$ cat src/rtl/updi_uart_8e2.sv
// updi_uart_8e2: single-wire half-duplex UART for the UPDI pad, 8E2 framing
// (start, 8 data bits LSB-first, even parity, 2 stop bits). TX and RX share one FSM.
//
// Optional feature macro: UPDI_UART_ECHO_CHECK_EN
//   defined   : TX echo is compared against the driven bit at each mid-bit and
//               o_tx_collision pulses when the pad is released after a mismatch.
//   undefined : o_tx_collision is tied low; the pad is not observed during TX.
//
// Ports:
//   i_clk, i_rst       clock; synchronous active-high reset
//   i_tx_data/valid    byte to send; o_tx_ready accepts on i_tx_valid & o_tx_ready
//   o_rx_data/valid    received byte with 1-cycle valid pulse
//   o_rx_parity_err    qualifies o_rx_valid: parity mismatch
//   o_rx_frame_err     qualifies o_rx_valid: a stop bit sampled low
//   o_rx_break         1-cycle pulse: all 12 bit samples low
//   o_tx_collision     1-cycle pulse at TX frame end when echo mismatched
//   o_busy             FSM not idle
//   o_updi_oe/out      pad output enable / drive value
//   i_updi_in          asynchronous pad input
module updi_uart_8e2 #(
  parameter int unsigned CLKS_PER_BIT = 16
) (
  input  logic       i_clk,
  input  logic       i_rst,
  input  logic [7:0] i_tx_data,
  input  logic       i_tx_valid,
  output logic       o_tx_ready,
  output logic [7:0] o_rx_data,
  output logic       o_rx_valid,
  output logic       o_rx_parity_err,
  output logic       o_rx_frame_err,
  output logic       o_rx_break,
  output logic       o_tx_collision,
  output logic       o_busy,
  output logic       o_updi_oe,
  output logic       o_updi_out,
  input  logic       i_updi_in
);

  localparam int unsigned CNT_BITS = $clog2(CLKS_PER_BIT);
  localparam logic [CNT_BITS-1:0] CNT_MAX  = CNT_BITS'(CLKS_PER_BIT - 1);
  localparam logic [CNT_BITS-1:0] CNT_HALF = CNT_BITS'(CLKS_PER_BIT / 2 - 1);

  typedef enum logic [2:0] {
    StIdle,
    StTxBits,
    StRxStart,
    StRxBits,
    StRxWaitIdle
  } state_t;

  state_t              r_state, w_state_nxt;
  logic                r_sync1, r_sync2;
  logic [CNT_BITS-1:0] r_cnt, w_cnt_nxt;
  logic [3:0]          r_bit, w_bit_nxt;
  logic [11:0]         r_tx_shift, w_tx_shift_nxt;
  logic [10:0]         r_rx_shift, w_rx_shift_nxt;
  logic                r_oe, w_oe_nxt;
  logic                r_out, w_out_nxt;
  logic [7:0]          r_rx_data, w_rx_data_nxt;
  logic                r_rx_valid, w_rx_valid_nxt;
  logic                r_par_err, w_par_err_nxt;
  logic                r_frm_err, w_frm_err_nxt;
  logic                r_break, w_break_nxt;
  logic                r_busy;

  logic                w_sync_in;
  logic                w_tx_ready;
  logic                w_accept;
  logic                w_tx_release;
  logic [10:0]         w_rx_frame;

  assign w_sync_in    = r_sync2;
  assign w_tx_ready   = (r_state == StIdle) & w_sync_in & ~i_rst;
  assign w_accept     = i_tx_valid & w_tx_ready;
  // The frame is released one full bit after the last (stop2) bit started driving.
  assign w_tx_release = (r_state == StTxBits) && (r_cnt == '0) && (r_bit == 4'd12);
  // Shifter contents as they will be after the current sample is taken.
  assign w_rx_frame   = {w_sync_in, r_rx_shift[10:1]};

  always_ff @(posedge i_clk) begin
    if (i_rst) begin
      r_state    <= StIdle;
      r_sync1    <= 1'b1;
      r_sync2    <= 1'b1;
      r_cnt      <= '0;
      r_bit      <= '0;
      r_tx_shift <= '1;
      r_rx_shift <= '0;
      r_oe       <= 1'b0;
      r_out      <= 1'b1;
      r_rx_data  <= '0;
      r_rx_valid <= 1'b0;
      r_par_err  <= 1'b0;
      r_frm_err  <= 1'b0;
      r_break    <= 1'b0;
      r_busy     <= 1'b0;
    end else begin
      r_state    <= w_state_nxt;
      r_sync1    <= i_updi_in;
      r_sync2    <= r_sync1;
      r_cnt      <= w_cnt_nxt;
      r_bit      <= w_bit_nxt;
      r_tx_shift <= w_tx_shift_nxt;
      r_rx_shift <= w_rx_shift_nxt;
      r_oe       <= w_oe_nxt;
      r_out      <= w_out_nxt;
      r_rx_data  <= w_rx_data_nxt;
      r_rx_valid <= w_rx_valid_nxt;
      r_par_err  <= w_par_err_nxt;
      r_frm_err  <= w_frm_err_nxt;
      r_break    <= w_break_nxt;
      r_busy     <= (w_state_nxt != StIdle);
    end
  end

  always_comb begin
    w_state_nxt    = r_state;
    w_cnt_nxt      = r_cnt;
    w_bit_nxt      = r_bit;
    w_tx_shift_nxt = r_tx_shift;
    w_rx_shift_nxt = r_rx_shift;
    w_oe_nxt       = r_oe;
    w_out_nxt      = r_out;
    w_rx_data_nxt  = r_rx_data;
    w_rx_valid_nxt = 1'b0;
    w_par_err_nxt  = 1'b0;
    w_frm_err_nxt  = 1'b0;
    w_break_nxt    = 1'b0;

    unique case (r_state)
      StIdle: begin
        w_oe_nxt  = 1'b0;
        w_out_nxt = 1'b1;
        w_cnt_nxt = '0;
        w_bit_nxt = '0;
        if (w_accept) begin
          w_tx_shift_nxt = {2'b11, ^i_tx_data, i_tx_data, 1'b0};
          w_state_nxt    = StTxBits;
        end else if (!w_sync_in) begin
          w_state_nxt = StRxStart;
        end
      end

      StTxBits: begin
        w_cnt_nxt = (r_cnt == CNT_MAX) ? '0 : r_cnt + 1'b1;
        // A new bit goes onto the pad each time the timer is at zero.
        if (r_cnt == '0) begin
          if (w_tx_release) begin
            w_oe_nxt    = 1'b0;
            w_out_nxt   = 1'b1;
            w_state_nxt = StIdle;
          end else begin
            w_oe_nxt       = 1'b1;
            w_out_nxt      = r_tx_shift[0];
            w_tx_shift_nxt = {1'b1, r_tx_shift[11:1]};
            w_bit_nxt      = r_bit + 1'b1;
          end
        end
      end

      StRxStart: begin
        if (r_cnt == CNT_HALF) begin
          w_cnt_nxt   = '0;
          w_bit_nxt   = '0;
          w_state_nxt = w_sync_in ? StIdle : StRxBits;
        end else begin
          w_cnt_nxt = r_cnt + 1'b1;
        end
      end

      StRxBits: begin
        if (r_cnt == CNT_MAX) begin
          w_cnt_nxt      = '0;
          w_rx_shift_nxt = w_rx_frame;
          w_bit_nxt      = r_bit + 1'b1;
          // Stop2 sample lands mid-bit, so the FSM is ready half a bit early.
          if (r_bit == 4'd10) begin
            if (w_rx_frame == '0) begin
              w_break_nxt = 1'b1;
              w_state_nxt = StRxWaitIdle;
            end else begin
              w_rx_valid_nxt = 1'b1;
              w_rx_data_nxt  = w_rx_frame[7:0];
              w_par_err_nxt  = ^w_rx_frame[8:0];
              w_frm_err_nxt  = ~(w_rx_frame[9] & w_rx_frame[10]);
              w_state_nxt    = w_rx_frame[10] ? StIdle : StRxWaitIdle;
            end
          end
        end else begin
          w_cnt_nxt = r_cnt + 1'b1;
        end
      end

      StRxWaitIdle: begin
        // Counts consecutive high cycles; any low restarts the count.
        if (!w_sync_in) begin
          w_cnt_nxt = '0;
        end else if (r_cnt == CNT_MAX) begin
          w_cnt_nxt   = '0;
          w_state_nxt = StIdle;
        end else begin
          w_cnt_nxt = r_cnt + 1'b1;
        end
      end

      default: begin
        w_state_nxt = StIdle;
      end
    endcase
  end

`ifdef UPDI_UART_ECHO_CHECK_EN
  localparam logic [CNT_BITS-1:0] CNT_MID = CNT_BITS'(CLKS_PER_BIT / 2);

  // Two-stage copy of the driven value lines up with the synchroniser delay.
  logic r_out_d1, r_out_d2;
  logic r_collide, w_collide_nxt;
  logic r_tx_collision, w_tx_collision_nxt;

  always_ff @(posedge i_clk) begin
    if (i_rst) begin
      r_out_d1       <= 1'b1;
      r_out_d2       <= 1'b1;
      r_collide      <= 1'b0;
      r_tx_collision <= 1'b0;
    end else begin
      r_out_d1       <= r_out;
      r_out_d2       <= r_out_d1;
      r_collide      <= w_collide_nxt;
      r_tx_collision <= w_tx_collision_nxt;
    end
  end

  always_comb begin
    w_collide_nxt      = r_collide;
    w_tx_collision_nxt = 1'b0;
    if (r_state == StIdle) begin
      w_collide_nxt = 1'b0;
    end
    if ((r_state == StTxBits) && (r_cnt == CNT_MID) && (r_bit != 4'd0) &&
        (w_sync_in != r_out_d2)) begin
      w_collide_nxt = 1'b1;
    end
    if (w_tx_release) begin
      w_tx_collision_nxt = r_collide;
    end
  end

  assign o_tx_collision = r_tx_collision;
`else
  assign o_tx_collision = 1'b0;
`endif

  assign o_tx_ready      = w_tx_ready;
  assign o_rx_data       = r_rx_data;
  assign o_rx_valid      = r_rx_valid;
  assign o_rx_parity_err = r_par_err;
  assign o_rx_frame_err  = r_frm_err;
  assign o_rx_break      = r_break;
  assign o_busy          = r_busy;
  assign o_updi_oe       = r_oe;
  assign o_updi_out      = r_out;

endmodule

$ cat config.mk
export PLATFORM = ihp-sg13g2
export DESIGN_NAME = updi_uart_8e2
export DESIGN_NICKNAME = d
export VERILOG_FILES = /design/src/rtl/updi_uart_8e2.sv
export SDC_FILE = /design/constraint.sdc
export NUM_CORES = 1
export LEC_CHECK = 0
export BUFFER_PORTS_ARGS = -buffer_cell sg13g2_buf_2
export CAP_MARGIN = 0
export CORE_MARGIN = 17
export CORE_UTILIZATION = 35
export DETAILED_ROUTE_END_ITERATION = 6
export GPL_TIMING_DRIVEN = 0
export SETUP_SLACK_MARGIN = 0.1
export SLEW_MARGIN = 5
export SYNTH_ARGS = -nofsm -noshare
export SYNTH_HDL_FRONTEND = slang
export SYNTH_SLANG_ARGS = --single-unit
$ cat constraint.sdc
create_clock -name i_clk -period 1.1 [get_ports i_clk]
set_input_delay 0.055 -clock i_clk [delete_from_list [all_inputs] [get_ports i_clk]]
set_output_delay 0.055 -clock i_clk [all_outputs]
set_load 0.02 [all_outputs]
==> results_dict.tcl, run 1 <==
set metrics [dict create \
    status "finished with violations" \
    failed_checks "negative setup slack" \
    drcViolationCount 0 \
    synth_common_cells "dfrbpq_1, nand2_1, mux2_1" \
    wirelength_mm 9.375 \
    diodes 0 \
    die_x_um 150.4 \
    arrival_ns 1.33 \
    taps 0 \
    syn_area_sq_um 4739 \
    p_leak_nw 446.3 \
    synth-seq-cells 48 \
    ctsRootBufferMaster "buf_4" \
    place_area_sq_um 5434 \
    antenna_found_initial 0 \
    fin_cells 438 \
    cts_tree "built" \
    drt-vias-per-instance 5.324 \
    clkSinkCount 48 \
    fp.dieH_um 150.4 \
    cts_buffers 9 \
    cts_htree_levels 3 \
    min_path_cells 3 \
    drive_above_1_share_pct 27.85 \
    min_period_over_period_pct 110.3 \
    hp-class "input port to flop" \
    setup_violations 41 \
    synthDistinctLibCells 30 \
    via_count 2332 \
    fmax_mhz 823.9 \
    yosysSeqAreaShare_pct 49.62 \
    fin_setup_tns_ns -2.663 \
    ant_nets 0 \
    grtUsageTotal_pct 5.711 \
    hold_slack_ns 0.08493 \
    drv_cap 0 \
    yosysMostFrequentCell "dfrbpq_1" \
    grt_overflow 0 \
    r2r_slack_ns -0.11 \
    synthFlopType "dfrbpq_1" \
    clk_pin_slew_worst_paths_ns 0.05 \
    reg2reg_depth 9 \
    start_util_pct 36.13 \
    fanout_violations 0 \
    grt_pass1_vias 2372 \
    synthTopCellsByArea "dfrbpq_1, mux2_1, nand2_1, xnor2_1, o21ai_1" \
    grt_pass1_wl_mm 14.67 \
    io_buffers 27 \
    wire_per_inst_um 21.40 \
    critical_path_class "flop to flop" \
    ir_drop_uv 6895 \
    clk-insertion-delay-late_ns 0.24 \
    crit_path_end_kind "flop" \
    required_ns 1.22 \
    ioPinCount 29 \
    rows 30 \
    place_congestion 0.4925 \
    fp.coreArea_sq_um 13120 \
    worst_pin_slew_ns 0.2375 \
    postSynthAreaPerCell_sq_um 16.81 \
    hpwl_mm 6.303 \
    ys_warn_count 1 \
    drv_slew 0 \
    dp_cells 370 \
    critical_path_peak_fanout 8 \
    grt_max_degree 9 \
    period_needed_ns 1.214 \
    yosys.area.top_type "dfrbpq_1" \
    die_area_sq_um 22610 \
    clockBufferDepth 2 \
    syn2layout_area_growth_pct 37.98 \
    stdcell_area_sq_um 6539 \
    first_iter_violations 179 \
    fin_skew_ns 0.008834 \
    powerDensity_nw_per_um2 558.4 \
    fin_util_pct 49.85 \
    synth.top_cell.area_share_pct 49.62 \
    finalHoldViolations 0 \
    relSlewSlack_pct 90.53 \
    dr.pass1.iters 4 \
    finalNetCount 445 \
    fillCellCount 779 \
    synth_cells 282 \
    rsz0062_at_grt "true" \
    fin_ws_ns -0.1138 \
    start_kind "flop" \
]
-- cells by family after synthesis --
| group | share of synthesized area (%) |
|---|---|
| other cells | 0.3063 |
| flops | 49.62 |
| compound gates | 9.799 |
| xor+xnor | 5.207 |
| simple gates | 21.67 |
| buf+inv | 4.211 |
| mux | 9.189 |
-- through the flow --
step | total power [mW] | worst slack (ns)
finish | 3.651 | -0.1138
global route | 3.792 | -0.1912
CTS | 3.643 | -0.1053
detailed placement | 2.762 | -0.5819
global placement | 2.739 | -0.2345
floorplan | 2.669 | -0.02998
-- layer usage --
layer / up-vias / part of all wire [%] / routed length [um] / global-route usage (%)
Metal3: 57 / 42 / 3908 / 8.944
Metal1: 1243 / - / - / -
Metal5: - / 0 / 0 / 0
Metal2: 1032 / 55 / 5195 / 14.37
Metal4: 0 / 2.9 / 272 / 0.1427
-- flip-flops by register name (all words and copies together), names as in the netlist --
signal           flops
r_rx_shift          10
r_tx_shift          10
o_rx_data            8
r_bit                4
r_cnt                4
r_state              3
o_busy               1
o_rx_break           1
o_rx_frame_err       1
o_rx_parity_err      1
o_rx_valid           1
o_updi_oe            1
o_updi_out           1
r_sync1              1
r_sync2              1
-- cell type report --
class                           instances  area (sq um)  area share, %
Buffer                                 15         170.6          2.608
Clock buffer                           16         181.4          2.775
Inverter                               11         59.88         0.9156
Multi-Input combinational cell        206          2375          36.32
Sequential cell                        48          2366          36.18
Tie cell                               49         355.6          5.438
Timing Repair Buffer                   93          1031          15.76
-- where the power goes --
group | internal [mW] | switching, mW | total (mW)
combinational | 0.256 | 0.212 | 0.468
sequential | 2.38 | 0.0239 | 2.40
clock | 0.373 | 0.408 | 0.781
-- cell usage in the layout (no fill, tap or decap), types with 11 or more instances in the layout --
| cell | count |
|---|---|
| dfrbpq_1 | 40 |
| nor2_1 | 16 |
| buf_1 | 55 |
| buf_8 | 11 |
| inv_1 | 11 |
| nand2_2 | 20 |
| nand2_1 | 11 |
| or2_1 | 16 |
| tiehi | 48 |
| o21ai_1 | 21 |
| buf_4 | 15 |
| a21oi_2 | 12 |
| buf_2 | 39 |
| mux2_1 | 24 |
| xnor2_1 | 15 |
-- worst paths after layout --
| check | to | startpoint |
|---|---|---|
| worst max-delay path | r_tx_shift[3] | r_state[1] |
| worst min-delay path | o_rx_frame_err | i_rst |
| worst max register to register | r_tx_shift[3] | r_state[1] |
| worst min register to register | r_sync2 | r_sync1 |
-- repair_timing --
action / in CTS / in global routing
gates resized for setup: 62 / 36
endpoints found under the hold margin: 1 / 0
setup buffers: 33 / 18
gates cloned: 0 / 0
pin swaps: 30 / 29
setup endpoints to repair: 47 / 47
hold buffers: 1 / 0
-- critical path: stages, from the launching register on --
cell,delay (ns)
dfrbpq_2,0.19
buf_8,0.08
buf_16,0.07
nor2_2,0.06
nand4_1,0.15
o21ai_1,0.08
buf_4,0.13
buf_16,0.08
mux2_1,0.15
or2_1,0.10
Note: power is estimated with default switching activity, not from simulation.
==> run 2: changes to the inputs <==
--- a/config.mk
+++ b/config.mk
@@ -9,7 +9,9 @@
 export CAP_MARGIN = 0
 export CORE_MARGIN = 17
-export CORE_UTILIZATION = 35
+export CORE_UTILIZATION = 50
+export CTS_BUF_LIST = sg13g2_buf_4 sg13g2_buf_8 sg13g2_buf_16
 export DETAILED_ROUTE_END_ITERATION = 6
 export GPL_TIMING_DRIVEN = 0
+export PLACE_DENSITY = 0.74
 export SETUP_SLACK_MARGIN = 0.1
 export SLEW_MARGIN = 5
==> constraint.sdc (replaced) <==
create_clock -name i_clk -period 1.1 [get_ports i_clk]
set_input_delay 0.22 -clock i_clk [delete_from_list [all_inputs] [get_ports i_clk]]
set_output_delay 0.22 -clock i_clk [all_outputs]
set_load 0.02 [all_outputs]
==> run 2 against run 1 <==
  * The flow still finishes with violations (negative setup slack)
  * Clock power fell by 7.8%
  * Sequential cell count did not move
  * Critical path depth rose by 3
  * Routed wire length fell by 2.8%
  * Worst setup slack got worse by 0.12 ns
  * Fmax fell by 8.7%
  * Via count fell by 0.43%
  * Highest routed layer is now Metal5
==> results_dict.tcl, run 2 (synthesis results as in run 1) <==
set metrics [dict create \
    dr.pass1.iters 4 \
    crit_path_end_kind "flop" \
    cts_buffers 9 \
    cts_tree "built" \
    status "finished with violations" \
    period_needed_ns 1.329 \
    clk-insertion-delay-late_ns 0.23 \
    min_period_over_period_pct 120.8 \
    ir_drop_uv 7116 \
    clkSinkCount 48 \
    clockBufferDepth 2 \
    antenna_found_initial 0 \
    failed_checks "negative setup slack" \
    grt_overflow 0 \
    drv_slew 0 \
    fp.coreArea_sq_um 9163 \
    crit_slowest_cell "a221oi_1" \
    die_area_sq_um 17250 \
    switchingPower_mw 0.6477 \
    grt_pass1_vias 2215 \
    via_count 2322 \
    relSlewSlack_pct 89.17 \
    p_int_mw 2.994 \
    wirelength_mm 9.117 \
    final_common_cell "tiehi" \
    grt_max_degree 9 \
    start_util_pct 51.72 \
    seq_power_share_pct 66.0 \
    fin_skew_ns 0.006587 \
    drcViolationCount 0 \
    final_cell_mix "tiehi, buf_2, dfrbpq_1" \
    grt_pass1_wl_mm 13.76 \
    cp_common_cell "buf_8" \
    stdcell_area_sq_um 6421 \
    fin_setup_tns_ns -5.875 \
    wire_per_inst_um 21.25 \
    first_iter_violations 166 \
    diodes 0 \
    ctsRootBufferMaster "buf_4" \
    hp-class "input port to flop" \
    finalHoldViolations 0 \
    syn2layout_area_growth_pct 35.49 \
    rsz0062_at_grt "true" \
    worst_pin_slew_ns 0.2717 \
    required_ns 1.20 \
    die_x_um 131.4 \
    fp.dieH_um 131.4 \
    ant_nets 0 \
    fanout_violations 0 \
    swShare_pct 17.78 \
    dp_cells 370 \
    fmax_mhz 752.3 \
    setup_violations 44 \
    start_kind "flop" \
    place_area_sq_um 5434 \
    critical_path_peak_fanout 8 \
    taps 0 \
    fin_ws_ns -0.2292 \
    finalNetCount 436 \
    cp_slowest_stage_delay_ns 0.27 \
    drive_above_1_share_pct 24.24 \
    path_cells "buf_8 -> buf_16 -> buf_8 -> buf_8 -> nor2_2 -> nand2_2 -> buf_2 -> buf_8 -> buf_16 -> nor2_2 -> a221oi_1 -> nand3_1" \
    drv_cap 0 \
    p_leak_nw 214.6 \
    ioPinCount 29 \
    io_buffers 27 \
    critical_path_class "flop to flop" \
    comb_power_share_pct 14.3 \
    cts_htree_levels 3 \
    drt-vias-per-instance 5.413 \
    place_congestion 0.4703 \
    grtUsageTotal_pct 7.007 \
    powerDensity_nw_per_um2 567.2 \
    clk_pin_slew_worst_paths_ns 0.05 \
    arrival_ns 1.43 \
    fin_cells 429 \
    p_clk_share_pct 19.8 \
    rows 25 \
    hpwl_mm 6.035 \
]
## run 2: changes by cell type in the layout (fill, tap and decap cells not counted), moves of 2 or more
| cell | previous run | this run |
|---|---|---|
| buf_2 | 39 | 41 |
| inv_1 | 11 | 17 |
| a21oi_1 | 6 | 13 |
| buf_8 | 11 | 13 |
| nand2_2 | 20 | 4 |
| buf_1 | 55 | 36 |
| a21oi_2 | 12 | 5 |
| nand2_1 | 11 | 27 |
## run 2: timing repair
item / CTS / global route
setup buffers: 26 / 17
endpoints found under the setup margin: 47 / 47
pin swaps: 16 / 25
gates resized for setup: 57 / 29
hold buffers: 0 / 0
## run 2: power groups by stage
| stage | logic [mW] | clock network, mW | registers [mW] |
|---|---|---|---|
| after global routing | 0.562 | 0.810 | 2.40 |
| after CTS | 0.437 | 0.741 | 2.40 |
| after global placement | 0.304 | 0 | 2.43 |
| final | 0.520 | 0.720 | 2.40 |
| after floorplan | 0.240 | 0 | 2.43 |
| after detailed placement | 0.330 | 0 | 2.43 |
## run 2: layout make-up
class	count	area, sq um
fillers	433	2742
flip-flops and latches	48	2366
multi-input cells	206	2275
repair buffers	84	1005
inverters	11	61.69
tie cells	49	355.6
clock inverters	7	38.10
clock buffers	9	130.6
plain buffers	15	188.7
## run 2: metal layers
layer | global-route usage [%] | vias up | wire length, um
Metal1 | - | 1226 | -
Metal2 | 19.83 | 994 | 4936
Metal3 | 9.545 | 100 | 3474
Metal4 | 0 | 2 | 703
Metal5 | 0 | - | 2
## run 2: worst paths after layout
check | startpoint | endpoint | slack (ns) | depth (start not counted)
worst max-delay path | r_state[1] | o_busy | -0.23 | 12
worst min-delay path | i_updi_in | r_sync1 | 0.16 | 2
worst max register to register | r_state[1] | o_busy | -0.23 | 12
worst min register to register | r_sync1 | r_sync2 | 0.30 | 1
## run 2: critical path, delay by kind of cell (launching register included)
kind / cells / cell delay, ns
and+or+nand+nor: 4 / 0.23
AOI/OAI and AO/OA: 1 / 0.27
DFF: 1 / 0.20
buffers and inverters: 7 / 0.49
## run 2: stage by stage
| step | setup slack (ns) | power [mW] | hold slack, ns | util, % |
|---|---|---|---|---|
| floorplan | -0.02998 | 2.669 | 0.2665 | - |
| global placement | -0.2096 | 2.736 | 0.2710 | 58.20 |
| detailed placement | -0.5811 | 2.760 | 0.2843 | 59.31 |
| CTS | -0.2401 | 3.580 | 0.1514 | 66.59 |
| global route | -0.2746 | 3.775 | 0.1350 | 70.08 |
| finish | -0.2292 | 3.642 | 0.1598 | 70.08 |
==> run 3: changes to the inputs <==
==> constraint.sdc (replaced) <==
create_clock -name i_clk -period 1.1 [get_ports i_clk]
set_input_delay 0.11 -clock i_clk [delete_from_list [all_inputs] [get_ports i_clk]]
set_output_delay 0.11 -clock i_clk [all_outputs]
set_load 0.02 [all_outputs]
==> run 3 against run 2 <==
  * The flow still finishes with violations (negative setup slack)
  * First-iteration DRC count rose by 17%
  * Global-route usage grew 0.082 points
  * Sequential power about the same
  * Count of clock-buffer cells in the layout did not move
  * Non-clock buffer count decreased by 6
  * Clock skew rose by 0.0019 ns
  * Sequential share of layout area about the same
  * Largest power group unchanged
  * Highest routed layer is now Metal4
==> results_dict.tcl, run 3 (synthesis results as in run 1) <==
set metrics [dict create \
    finalHoldViolations 0 \
    powerDensity_nw_per_um2 561.2 \
    drcViolationCount 0 \
    fin_util_pct 70.12 \
    grt_overflow 0 \
    grt_pass1_wl_mm 13.87 \
    cts_tree "built" \
    min_period_over_period_pct 112.7 \
    fin_skew_ns 0.008502 \
    critical_path_class "flop to flop" \
    fin_cells 423 \
    fin_ws_ns -0.1395 \
    ioPinCount 29 \
    setup_violations 22 \
    required_ns 1.20 \
    fp.coreArea_sq_um 9163 \
    cts_hold_buf 0 \
    final_common_cell "tiehi" \
    die_x_um 131.4 \
    antenna_found_initial 0 \
    fmax_mhz 806.8 \
    reg2reg_depth 11 \
    drt-vias-per-instance 5.442 \
    p_clk_share_pct 20.0 \
    seq_power_share_pct 66.6 \
    first_iter_violations 194 \
    arrival_ns 1.34 \
    crit_path_end_kind "flop" \
    cts_buffers 9 \
    fanout_violations 0 \
    via_count 2302 \
    diodes 0 \
    grt_pass1_vias 2222 \
    switchingPower_mw 0.6343 \
    drv_cap 0 \
    syn2layout_area_growth_pct 35.57 \
    worst_pin_slew_ns 0.2307 \
    drive_above_1_share_pct 29.08 \
    p_int_mw 2.971 \
    rsz0062_at_grt "true" \
    fillCellCount 444 \
    io_buffers 27 \
    fp.dieH_um 131.4 \
    wirelength_mm 9.090 \
    dp_cells 370 \
    start_kind "flop" \
    period_needed_ns 1.240 \
    hpwl_mm 6.035 \
    pre_cts_slack_ns -0.5811 \
    clk-insertion-delay-late_ns 0.24 \
    ir_drop_uv 4341 \
    ant_nets 0 \
    dr.pass1.iters 4 \
    swShare_pct 17.59 \
    grt_max_degree 9 \
    relSlewSlack_pct 90.80 \
    rows 25 \
    clkSinkCount 48 \
    finalNetCount 430 \
    taps 0 \
    status "finished with violations" \
    grtUsageTotal_pct 7.089 \
    comb_power_share_pct 13.4 \
    cts_htree_levels 3 \
    wire_per_inst_um 21.49 \
    ctsRootBufferMaster "buf_4" \
    critical_path_peak_fanout 7 \
    drv_slew 0 \
    clockBufferDepth 2 \
    hp-class "input port to flop" \
    start_util_pct 51.72 \
    min_path_cells 2 \
    place_congestion 0.4703 \
    clk_pin_slew_worst_paths_ns 0.05 \
    failed_checks "negative setup slack" \
    die_area_sq_um 17250 \
    final_cell_mix "tiehi, buf_2, dfrbpq_1" \
    p_leak_nw 213.1 \
]
-- run 3: layer usage --
| layer | up-vias | wire, um | track usage (%) |
|---|---|---|---|
| Metal1 | 1217 | - | - |
| Metal2 | 1008 | 5183 | 20.13 |
| Metal3 | 77 | 3488 | 9.606 |
| Metal4 | 0 | 417 | 0 |
| Metal5 | - | 0 | 0 |
-- run 3: critical path: stages, from the launching register on --
cell and delay, ns:
dfrbpq_2 0.19, buf_8 0.08, buf_16 0.07, or2_1 0.09, buf_2 0.08, buf_8 0.08, buf_8 0.07, buf_16 0.07
o21ai_1 0.09, a22oi_1 0.08, nand2b_1 0.11, a21oi_1 0.09
-- run 3: final cells by class --
type / count / area (sq um) / area share, %
flip-flops and latches: 48 / 2370 / 36.88
multi-input cells: 206 / 2355 / 36.66
repair buffers: 78 / 936.2 / 14.57
tie cells: 49 / 355.6 / 5.535
plain buffers: 15 / 179.6 / 2.796
clock buffers: 9 / 130.6 / 2.033
inverters: 11 / 59.88 / 0.9319
clock inverters: 7 / 38.10 / 0.5931
-- run 3: stage by stage --
stage / setup TNS, ns / power, mW / hold WS [ns] / area, sq um
global placement: -3.056 / 2.736 / 0.2710 / 5333
finish: -1.637 / 3.605 / 0.04990 / 6425
CTS: -1.398 / 3.581 / 0.04145 / 6115
global route: -4.528 / 3.741 / 0.02641 / 6425
floorplan: -0.2397 / 2.669 / 0.2152 / 5088
detailed placement: -11.12 / 2.760 / 0.2843 / 5434
-- run 3: worst paths after layout --
check,start,endpoint,slack (ns)
min reg2reg,r_sync1,r_sync2,0.30
max reg2reg,r_state[1],r_cnt[1],-0.14
max,r_state[1],r_cnt[1],-0.14
min,i_updi_in,r_sync1,0.05
-- run 3: what timing repair did --
| item | CTS | global route |
|---|---|---|
| pin swaps | 23 | 26 |
| setup buffers | 24 | 13 |
| resized for setup | 58 | 42 |
| endpoints found under the setup margin | 47 | 47 |
-- run 3: power groups by stage --
stage	combinational (mW)	clock [mW]	sequential [mW]
2_1_floorplan	0.240	0	2.43
3_3_place_gp	0.304	0	2.43
3_5_place_dp	0.330	0	2.43
4_1_cts	0.439	0.741	2.40
5_1_grt	0.523	0.815	2.40
6_report	0.483	0.720	2.40
